## config.mk

```make
export PLATFORM = ihp-sg13g2
export DESIGN_NAME = fetch_redirect_unit_flat
export DESIGN_NICKNAME = d
export VERILOG_FILES = /design/src/rtl/fetch_redirect_if.sv /design/src/rtl/fetch_redirect_unit.sv /design/src/flat_wrapper.sv
export SDC_FILE = /design/constraint.sdc
export NUM_CORES = 1
export LEC_CHECK = 0
export BUFFER_PORTS_ARGS = -buffer_cell sg13g2_buf_2
export CAP_MARGIN = 20
export CORE_MARGIN = 20
export CORE_UTILIZATION = 40
export CTS_BUF_LIST = sg13g2_buf_8
export CTS_CLUSTER_DIAMETER = 100
export DETAILED_ROUTE_END_ITERATION = 7
export GPL_ROUTABILITY_DRIVEN = 1
export PLACE_DENSITY_LB_ADDON = 0.05
export SETUP_SLACK_MARGIN = 0.3
export SLEW_MARGIN = 20
export SYNTH_ARGS = -nofsm -noshare
export SYNTH_HDL_FRONTEND = slang
export SYNTH_SLANG_ARGS = --single-unit
```

## constraint.sdc

```tcl
create_clock -name clk -period 3.3 [get_ports clk]
set_input_delay 0 -clock clk [delete_from_list [all_inputs] [get_ports clk]]
set_output_delay 0 -clock clk [all_outputs]
set_load 0.03 [all_outputs]
```

## src/rtl/fetch_redirect_if.sv

```systemverilog
// Instruction-memory fetch bus between the IF sequencer and imem.
// One request outstanding at most; responses arrive one or more cycles later.
interface fetch_redirect_if;
  logic        req;
  logic [31:0] addr;
  logic        rvalid;
  logic [31:0] rdata;

  modport master (
    output req,
    output addr,
    input  rvalid,
    input  rdata
  );

  modport slave (
    input  req,
    input  addr,
    output rvalid,
    output rdata
  );
endinterface

```

## src/rtl/fetch_redirect_unit.sv

```systemverilog
// IF-stage PC sequencer with MEM-stage branch redirect and IF/ID register.
// Define FETCH_STATS_EN to add redirect_cnt/drop_cnt statistics outputs.
module fetch_redirect_unit #(
  parameter logic [31:0] RESET_PC  = 32'h0000_0000,
  parameter logic [31:0] NOP_INSTR = 32'h0000_0013
) (
  input  logic        clk,
  input  logic        rst_n,
  input  logic        branch_taken_mem,
  input  logic [31:0] branch_target_mem,
  input  logic        stall_if,
  fetch_redirect_if.master imem,
  output logic [31:0] pc_if,
  output logic [31:0] instr_if,
  output logic        instr_valid_if,
  output logic        flush_o
`ifdef FETCH_STATS_EN
  ,
  output logic [31:0] redirect_cnt,
  output logic [15:0] drop_cnt
`endif
);

  typedef enum logic [2:0] {
    IDLE, ISSUE, WAIT, HOLD, DROP
  } state_t;

  state_t      state_q, state_d;
  logic [31:0] pc_q, pc_d;
  logic [31:0] skid_q, skid_d;
  logic        skid_vld_q, skid_vld_d;
  logic        load;
  logic [31:0] ld_data;
  logic        resp_live;

  assign imem.req  = (state_q == ISSUE);
  assign imem.addr = pc_q;
  assign ld_data   = (state_q == HOLD) ? skid_q : imem.rdata;
  // a response can only be pending in WAIT or DROP
  assign resp_live = (state_q == WAIT) || (state_q == DROP);

  always_comb begin
    state_d    = state_q;
    pc_d       = pc_q;
    skid_d     = skid_q;
    skid_vld_d = skid_vld_q;
    load       = 1'b0;
    unique case (state_q)
      IDLE:  state_d = ISSUE;
      ISSUE: state_d = WAIT;
      WAIT: begin
        if (imem.rvalid && stall_if) begin
          skid_d     = imem.rdata;
          skid_vld_d = 1'b1;
          state_d    = HOLD;
        end else if (imem.rvalid) begin
          load    = 1'b1;
          pc_d    = pc_q + 32'd4;
          state_d = ISSUE;
        end
      end
      HOLD: begin
        if (!stall_if && skid_vld_q) begin
          load       = 1'b1;
          skid_vld_d = 1'b0;
          pc_d       = pc_q + 32'd4;
          state_d    = ISSUE;
        end
      end
      DROP: if (imem.rvalid) state_d = ISSUE;
      default: state_d = IDLE;
    endcase
    // redirect overrides everything; a request still in flight must be dropped
    if (branch_taken_mem) begin
      load       = 1'b0;
      skid_vld_d = 1'b0;
      pc_d       = branch_target_mem & ~32'h3;
      if ((state_q == ISSUE) || (resp_live && !imem.rvalid))
        state_d = DROP;
      else
        state_d = ISSUE;
    end
  end

  always_ff @(posedge clk or negedge rst_n) begin
    if (!rst_n) begin
      state_q        <= IDLE;
      pc_q           <= RESET_PC;
      skid_q         <= '0;
      skid_vld_q     <= 1'b0;
      pc_if          <= '0;
      instr_if       <= NOP_INSTR;
      instr_valid_if <= 1'b0;
      flush_o        <= 1'b0;
    end else begin
      state_q    <= state_d;
      pc_q       <= pc_d;
      skid_q     <= skid_d;
      skid_vld_q <= skid_vld_d;
      flush_o    <= branch_taken_mem;
      if (branch_taken_mem) begin
        instr_valid_if <= 1'b0;
        instr_if       <= NOP_INSTR;
      end else if (load) begin
        instr_if       <= ld_data;
        pc_if          <= pc_q;
        instr_valid_if <= 1'b1;
      end
    end
  end

`ifdef FETCH_STATS_EN
  logic drop;
  assign drop = imem.rvalid &&
                ((state_q == DROP) ||
                 ((state_q == WAIT) && branch_taken_mem));

  always_ff @(posedge clk or negedge rst_n) begin
    if (!rst_n) begin
      redirect_cnt <= '0;
      drop_cnt     <= '0;
    end else begin
      if (branch_taken_mem && (redirect_cnt != '1))
        redirect_cnt <= redirect_cnt + 32'd1;
      if (drop && (drop_cnt != '1))
        drop_cnt <= drop_cnt + 16'd1;
    end
  end
`endif

endmodule

```

## src/flat_wrapper.sv

```systemverilog
// flat-port wrapper written by rule: the top's interface ports become plain ports
module fetch_redirect_unit_flat 
#(
  parameter logic [31:0] RESET_PC  = 32'h0000_0000,
  parameter logic [31:0] NOP_INSTR = 32'h0000_0013
)
  (clk, rst_n, branch_taken_mem, branch_target_mem, stall_if, pc_if, instr_if, instr_valid_if, flush_o, imem_req, imem_addr, imem_rvalid, imem_rdata);
  fetch_redirect_if imem_i ();
  input  logic clk;
  input  logic rst_n;
  input  logic branch_taken_mem;
  input  logic [31:0] branch_target_mem;
  input  logic stall_if;
  output logic [31:0] pc_if;
  output logic [31:0] instr_if;
  output logic instr_valid_if;
  output logic flush_o;
  output wire logic [$bits(imem_i.req)-1:0] imem_req;
  output wire logic [$bits(imem_i.addr)-1:0] imem_addr;
  input wire logic [$bits(imem_i.rvalid)-1:0] imem_rvalid;
  input wire logic [$bits(imem_i.rdata)-1:0] imem_rdata;
  assign imem_req = imem_i.req;
  assign imem_addr = imem_i.addr;
  assign imem_i.rvalid = imem_rvalid;
  assign imem_i.rdata = imem_rdata;
  fetch_redirect_unit #(.RESET_PC(RESET_PC), .NOP_INSTR(NOP_INSTR)) u_core (.clk(clk), .rst_n(rst_n), .branch_taken_mem(branch_taken_mem), .branch_target_mem(branch_target_mem), .stall_if(stall_if), .imem(imem_i), .pc_if(pc_if), .instr_if(instr_if), .instr_valid_if(instr_valid_if), .flush_o(flush_o));
endmodule
```

==> flow_summary.ini, run 1 <==
[final_layout]
syn2layout_area_growth_pct = 32.8
finalNetCount = 924
final_cell_mix = 161 x buf_2, 130 x dfrbpq_1, 92 x mux2_1
final_area_um2 = 14900
diodes = 0
drive_above_1_share = 0.257
final_cells = 855
final_common_cell = buf_2

[timing]
finalHoldViolCount = 0
setup_violations = 0
skew_ps = 4.79
clock.fmax_ghz = 0.563
finalCritPeriodShare = 0.538
tightest_slew_ps = 574
slew_headroom = 0.771
drv_fanout = 1
fin_setup_tns_ps = 0
finalCriticalPeriod_ps = 1770
slew_violations = 0
rsz0062_at_grt = false

[global_routing]
grt_pass1_vias = 5380
grt_pass1_wl_um = 36700
grt-ovfl-total = 0
antenna_found_initial = 0
grt_usage = 0.0750
grt_start_max_net_pins = 17

[synth]
synthCells = 560
netlist_area_um2 = 11200
ys_ff_latch = 130
yosys_warnings = 1
avgSynthCellArea_um2 = 20.1
yosys_most_used_dff = dfrbpq_1
yosysSeqAreaShare = 0.567
yosysUniqueCellTypes = 33

[clock_network]
htreeDepth = 5
path_clk_slew_ps = 30
cts.sinks = 130
cts-resized-gates = 0
clk_latency_ps = 300
max-clock-path-buffers = 3
hold_buffers = 65
cts_tree = done
cts_root_buffer = buf_8
postCtsSetupBuffers = 0
numCtsBuffers = 49

[setup_path]
crit_type = reg2reg
slowest_stage = nand2_1
crit_required_ps = 3460
crit_chain = nor2b_2 > nand2_1 > buf_1 > buf_1 > buf_1 > mux2_1 > nor2_1 > nor3_1
cp-end-kind = flop
reg2reg_to = u_core.instr_if[8]
reg2reg_slack_ps = 1530
worstPathMaxFanout = 8
path_buf_inv = 3
r2r_start = u_core.state_q[1]
cpMostUsedCell = buf_1
critPathLaunchType = flop
crit_family = buffers and inverters
max_stage_delay_ps = 260
worstRegToRegCells = 8
arrival_ps = 1940

[route]
num_vias = 4834
finalWirelength_um = 24200
dr.pass1.iters = 4
routed_via_density = 5.65
wl_per_cell_um = 28.3
drtIter0Drc = 231
drc = 0
ant_nets = 0

[floorplanning]
die_w_um = 208
io_pins = 168
core_um2 = 27200
taps = 0
die_area_um2 = 43100
fp.dieH_um = 208
rows = 43
start_util = 0.414

[power]
leakage_nw = 871
p_per_area_nw_per_um2 = 367
ir_worst_vdd_uv = 8000

[hold_path]
min_path_type = in2async

[outcome]
outcome = finished with violations
failed_checks = fanout limit

[placement]
post_dp_cell_area_um2 = 12700
place.gp.congestion = 0.523
portBuffers = 161
hpwl_um = 18400
dpl.cell_count = 739

[job]
cap_violations = 0
## cells in the mapped netlist (4+ instances only)
cell type / number / share of area
nor4_2: 4 / 0.0078
xor2_1: 12 / 0.016
buf_4: 8 / 0.010
o21ai_1: 31 / 0.025
inv_1: 11 / 0.0053
and2_1: 5 / 0.0040
mux2_1: 92 / 0.15
buf_1: 27 / 0.017
xnor2_1: 16 / 0.021
nand3_1: 19 / 0.015
nand4_1: 11 / 0.011
nor2_1: 60 / 0.039
a21oi_1: 8 / 0.0065
and4_1: 5 / 0.0065
nor3_1: 34 / 0.027
and3_1: 6 / 0.0068
dfrbpq_1: 130 / 0.57
nor4_1: 6 / 0.0058
nand2_1: 46 / 0.030
buf_2: 11 / 0.0089
## worst max path at each step
stage | start | endpoint | slack, ps | cells after the start
3_5_place_dp | u_core.state_q[1] | u_core.instr_if[9] | 1490 | 8
5_1_grt | u_core.state_q[1] | u_core.instr_if[7] | 1360 | 8
4_1_cts | u_core.state_q[1] | u_core.instr_if[8] | 1490 | 8
6_report | u_core.state_q[1] | u_core.instr_if[8] | 1530 | 8
3_3_place_gp | u_core.state_q[1] | u_core.instr_if[9] | 1530 | 8
2_1_floorplan | u_core.imem.addr[2] | u_core.imem.addr[26] | 1990 | 8
## layout make-up
type | instances | area, µm²
clock buffer | 49 | 1160
clock inverter | 2 | 10.9
fill | 1482 | 12200
inverter | 12 | 70.8
multi-input combinational | 369 | 4310
sequential | 130 | 6370
tie | 4 | 29.0
timing repair buffer | 289 | 2980
## sequential cells by signal, indices dropped and copies added (netlist names)
name / cells
u_core.skid_q: 32
u_core.imem.addr: 30
u_core.instr_valid_if: 1
u_core.state_q: 3
u_core.flush_o: 1
u_core.pc_if: 30
u_core.instr_if: 32
u_core.skid_vld_q: 1
## power breakdown
| part | switching, mW | internal (mW) |
|---|---|---|
| clock | 0.519 | 1.09 |
| sequential | 0.162 | 2.71 |
| combinational | 0.505 | 0.497 |
| total | 1.19 | 4.29 |
## through the flow
stage | worst slack (ps) | power [mW] | utilization | hold slack [ps]
3_3_place_gp | 1530 | 3.84 | 0.468 | 146
2_1_floorplan | 1990 | 3.54 | - | 32.2
6_report | 1530 | 5.48 | 0.550 | 96.8
3_5_place_dp | 1490 | 3.86 | 0.468 | 146
5_1_grt | 1360 | 5.69 | 0.550 | 85.6
4_1_cts | 1490 | 5.52 | 0.550 | 87.4
## metal layers
| layer | up-vias | wire [µm] | global-route usage |
|---|---|---|---|
| Metal1 | 2608 | - | - |
| Metal2 | 2193 | 13000 | 0.185 |
| Metal3 | 33 | 11100 | 0.122 |
| Metal4 | 0 | 178 | 0 |
| Metal5 | - | 0 | 0 |
## kinds of logic after synthesis
kind of cell,count (synthesis),share of synthesized area
other cells,1,0.000646
compound gates,40,0.0325
simple gates,208,0.165
xor+xnor,28,0.0362
buf+inv,60,0.0491
mux,93,0.150
flops,130,0.567
No activity file was read; power rests on OpenSTA's default activity.
==> inputs of run 2 (changes only) <==
==> constraint.sdc (replaced) <==
create_clock -name clk -period 1.6 [get_ports clk]
set_input_delay 0 -clock clk [delete_from_list [all_inputs] [get_ports clk]]
set_output_delay 0 -clock clk [all_outputs]
set_load 0.03 [all_outputs]
==> flow_summary.ini, run 2 (same netlist as run 1, synthesis figures left out) <==
[setup_path]
crit_required_ps = 1780
cpMostUsedCell = nand3_1
max_stage_delay_ps = 240
slowest_stage = and4_2
crit_family = simple AND/OR/NAND/NOR gates
cp-end-kind = flop
arrival_ps = 1400
critPathLaunchType = flop
crit_type = reg2reg
worstPathMaxFanout = 5
crit_chain = and4_2 > and2_2 > buf_2 > nand3_1 > or4_1 > nand3_1
path_buf_inv = 1

[timing]
finalCritPeriodShare = 0.761
rsz0062_at_grt = true
drv_fanout = 1
finalCriticalPeriod_ps = 1220
tightest_slew_ps = 232
slew_violations = 0
fin_ws_ps = 383
fin_setup_tns_ps = 0
finalHoldViolCount = 0
skew_ps = 4.47
slew_headroom = 0.907
clock.fmax_ghz = 0.822
setup_violations = 0
holdWs_ps = 240

[clock_network]
htreeDepth = 5
cts.sinks = 130
clk_latency_ps = 300
path_clk_slew_ps = 20
numCtsBuffers = 49
cts_root_buffer = buf_8
max-clock-path-buffers = 3
cts_tree = done

[route]
finalWirelength_um = 24900
drc = 0
ant_nets = 0
wl_per_cell_um = 28.0
wl_metal3_um = 11200
route.metal4.wl_um = 222
dr.pass1.iters = 4
num_vias = 5027
drtIter0Drc = 176
wl_metal2_um = 13600
routed_via_density = 5.64

[hold_path]
min_path_type = in2reg

[global_routing]
grt_pass1_vias = 5529
grt_usage = 0.0775
antenna_found_initial = 0
grt-ovfl-total = 0
grt_start_max_net_pins = 17
grt_pass1_wl_um = 37900

[final_layout]
diodes = 0
syn2layout_area_growth_pct = 37.6
drive_above_1_share = 0.304
final_cell_mix = 178 x buf_2, 122 x dfrbpq_1, 92 x mux2_1
largestRegisters = u_core.instr_if x32, u_core.skid_q x32
final_common_cell = buf_2
finalNetCount = 960

[outcome]
outcome = finished with violations
failed_checks = fanout limit

[power]
p_per_area_nw_per_um2 = 739
total_power_mw = 11.4
leakage_nw = 838
ir_worst_vdd_uv = 8980

[floorplanning]
rows = 43
fp.dieH_um = 208
die_area_um2 = 43100
die_w_um = 208
start_util = 0.414
core_um2 = 27200
taps = 0
io_pins = 168

[job]
cap_violations = 0

[placement]
pre_cts_ws_ps = 128
place.gp.congestion = 0.527
portBuffers = 161
hpwl_um = 18800
run 2: cell count changes in the layout (fill, tap and decap cells not counted), moves of 2 or more:
cell | before | now
buf_8 | 49 | 53
buf_4 | 0 | 12
dfrbpq_2 | 0 | 8
nor4_1 | 6 | 1
dfrbpq_1 | 130 | 122
buf_2 | 161 | 178
nor4_2 | 4 | 9
buf_1 | 63 | 65
run 2: worst min-delay path, stage by stage:
cell and delay (ps):
dlygate4sd3_1 360, buf_2 70, nand2_1 40, o21ai_1 40
run 2: metal layers:
metal | vias to the layer above | share of wire | track usage
Metal3 | 42 | 0.45 | 0.126
Metal4 | 0 | 0.0089 | 0.000833
Metal2 | 2296 | 0.54 | 0.191
Metal1 | 2689 | - | -
Metal5 | - | 0 | 0
run 2: repair_timing:
item                                    in CTS  in global routing
setup buffers                                4                 15
endpoints found under the setup margin      94                 67
endpoints found under the hold margin       99                  0
resized for setup                           11                 29
pin swaps                                    3                  9
hold buffers                                66                  0
run 2: worst paths after layout:
kind	from	to	slack, ps	cells past startpoint
worst max-delay path	u_core.imem.addr[8]	u_core.imem.addr[31]	380	6
worst min-delay path	branch_target_mem[6]	u_core.imem.addr[6]	240	4
worst max register to register	u_core.imem.addr[8]	u_core.imem.addr[31]	380	6
worst min register to register	u_core.pc_if[27]	u_core.pc_if[27]	290	2
max in group asynchronous	rst_n	u_core.instr_if[29]	660	5
min in group asynchronous	rst_n	u_core.skid_q[8]	350	2
run 2: area by class of cell:
| type | count | area [µm²] |
|---|---|---|
| sequential | 130 | 6380 |
| fill | 1487 | 11700 |
| clock buffer | 49 | 1160 |
| inverter | 12 | 70.8 |
| tie | 4 | 29.0 |
| timing repair buffer | 325 | 3430 |
| clock inverter | 3 | 16.3 |
| multi-input combinational | 369 | 4380 |
run 2: where the power goes:
group	internal (mW)	switching, mW	total (mW)
sequential	5.60	0.335	5.93
combinational	1.11	1.08	2.19
clock	2.24	1.07	3.31
total	8.95	2.48	11.4
run 2: metrics by stage:
stage | std cells | util | instance area [µm²]
global route | 892 | 0.570 | 15500
CTS | 877 | 0.560 | 15200
floorplan | 563 | - | 11300
detailed placement | 755 | 0.474 | 12900
finish | 892 | 0.570 | 15500
global placement | 755 | 0.474 | 12900
==> inputs of run 3 (changes only) <==
--- a/config.mk
+++ b/config.mk
@@ -5,6 +5,7 @@
 export SDC_FILE = /design/constraint.sdc
 export NUM_CORES = 1
 export LEC_CHECK = 0
+export ABC_AREA = 1
 export BUFFER_PORTS_ARGS = -buffer_cell sg13g2_buf_2
 export CAP_MARGIN = 20
 export CORE_MARGIN = 20
==> constraint.sdc (replaced) <==
create_clock -name clk -period 1.3 [get_ports clk]
set_input_delay 0 -clock clk [delete_from_list [all_inputs] [get_ports clk]]
set_output_delay 0 -clock clk [all_outputs]
set_load 0.03 [all_outputs]
==> flow_summary.ini, run 3 <==
[outcome]
outcome = finished with violations
failed_checks = fanout limit, setup timing

[clock_network]
htreeDepth = 5
cts_root_buffer = buf_8
max-clock-path-buffers = 3
numCtsBuffers = 49
cts.sinks = 130
cts_tree = done
path_clk_slew_ps = 20
clk_latency_ps = 300

[global_routing]
grt_usage = 0.0913
antenna_found_initial = 0
grt_pass1_vias = 6591
use_metal3 = 0.137
grt_pass1_wl_um = 44400
grt_use_metal2 = 0.239
metal4_usage = 0.000853
grt_start_max_net_pins = 17
grt-ovfl-total = 0
top_usage_layer = Metal2

[floorplanning]
start_util = 0.408
die_area_um2 = 42200
rows = 43
die_w_um = 205
core_um2 = 26800
fp.dieH_um = 205
io_pins = 168
taps = 0

[route]
finalWirelength_um = 29300
routed_via_density = 5.38
ant_nets = 0
num_vias = 6215
wl_per_cell_um = 25.3
wl_metal2_um = 16600
wl_metal3_um = 12000
drtIter0Drc = 352
dr.pass1.iters = 4
route.metal4.wl_um = 619
drc = 0

[setup_path]
crit_required_ps = 1470
max_stage_delay_ps = 190
worstPathMaxFanout = 2
arrival_ps = 2540
crit_type = reg2reg
critPathLaunchType = flop
cp-end-kind = flop
slowest_stage = dfrbpq_2
cpMostUsedCell = buf_1

[synth]
ys_top_cells_by_count = 130 x dfrbpq_1, 125 x nand2_1, 94 x nor2_1, 90 x inv_1, 83 x a21oi_1
ys_ff_latch = 130
synth_top_area_frac = 0.582
netlist_area_um2 = 11000
yosys_most_used_dff = dfrbpq_1
yosysMostFrequentCell = dfrbpq_1
synthCells = 709
yosysUniqueCellTypes = 24
yosysSeqAreaShare = 0.582
avgSynthCellArea_um2 = 15.4
yosysTopAreaCell = dfrbpq_1
synth.area.top_cells = dfrbpq_1 58%, nand2_1 8.3%, a21oi_1 6.9%
yosys_warnings = 1

[placement]
portBuffers = 161
hpwl_um = 20100
place.gp.congestion = 0.564

[final_layout]
fillers = 1219
largestRegisters = u_core.instr_if x32, u_core.skid_q x32
fin_util = 0.701
syn2layout_area_growth_pct = 71.9
final_cell_mix = 191 x buf_2, 123 x dfrbpq_1, 96 x buf_1
final_common_cell = buf_2
regArea_um2 = 6380
finalNetCount = 1221
multi_input_area_um2 = 4400
diodes = 0
drive_above_1_share = 0.441

[timing]
drv_fanout = 1
setup_violations = 24
slew_headroom = 0.904
tightest_slew_ps = 241
finalHoldViolCount = 0
finalCriticalPeriod_ps = 2370
slew_violations = 0
finalCritPeriodShare = 1.83
skew_ps = 4.80
rsz0062_at_grt = true
clock.fmax_ghz = 0.421
fin_ws_ps = -1070

[power]
leakage_nw = 705
total_power_mw = 15.7
p_per_area_nw_per_um2 = 832
ir_worst_vdd_uv = 17500

[job]
cap_violations = 0

[hold_path]
min_path_type = in2reg
==> run 3: changes by cell type after synthesis, moves of 7 or more <==
cell,delta
o21ai_1,+34
buf_1,+12
inv_1,+79
nand4_1,-7
nand3_1,+27
buf_2,-11
mux2_1,-90
nand2_1,+79
nor2_1,+34
buf_4,-7
xor2_1,-12
a21oi_1,+75
xnor2_1,-15
nor3_1,-30
==> run 3: cell type report <==
| class | instances | area share |
|---|---|---|
| Clock buffer | 49 | 0.0614 |
| Clock inverter | 6 | 0.00174 |
| Inverter | 92 | 0.0324 |
| Multi-Input combinational cell | 445 | 0.234 |
| Sequential cell | 130 | 0.339 |
| Tie cell | 4 | 0.00154 |
| Timing Repair Buffer | 430 | 0.330 |
==> run 3: critical path, delay by kind of cell (launching register included) <==
family | cells | cell delay (ps)
flops | 1 | 190
simple gates | 4 | 330
buf+inv | 23 | 1540
compound gates | 2 | 190
==> run 3: path summary, 6_finish.rpt <==
check,startpoint,to,slack (ps),depth (start not counted)
worst max-delay path,u_core.imem.addr[3],u_core.imem.addr[8],-1070,29
worst min-delay path,imem_rvalid,u_core.state_q[0],50,5
worst max register to register,u_core.imem.addr[3],u_core.imem.addr[8],-1070,29
worst min register to register,u_core.instr_if[13],u_core.instr_if[13],290,2
max in group asynchronous,rst_n,u_core.skid_q[0],410,4
min in group asynchronous,rst_n,u_core.skid_q[5],350,2
==> run 3: layer usage <==
layer / part of all wire / vias up
Metal1: - / 3290
Metal2: 0.57 / 2833
Metal3: 0.41 / 92
Metal4: 0.021 / 0
Metal5: 0 / -
==> run 3: logic make-up after synthesis <==
logic type      count (synthesis)  synth area share
flops                         130             0.582
mux                             2           0.00331
other cells                     1          0.000663
buf+inv                       133            0.0754
xor+xnor                        1           0.00133
simple gates                  287             0.207
compound gates                155             0.131
==> run 3: per-stage QoR <==
stage	cell area (µm²)	setup TNS [ps]	setup WS, ps	std cells	hold slack, ps
floorplan	11400	-8520	-954	712	32.2
global placement	13200	-7230	-771	950	188
detailed placement	13200	-8930	-876	950	191
CTS	18000	-12370	-852	1140	26.4
global route	18800	-20170	-1220	1156	54.2
finish	18800	-15550	-1070	1156	48.5
==> run 3: where the power goes <==
part           internal (mW)  switching, mW
clock                   2.76           1.35
combinational           2.07           2.19
sequential              6.90          0.390
==> run 3: timing repair <==
action	4_1_cts	5_1_grt
pin swaps	45	41
endpoints found under the hold margin	99	0
setup endpoints to repair	126	127
gates resized for setup	249	115
setup buffers	69	16
hold buffers	66	0
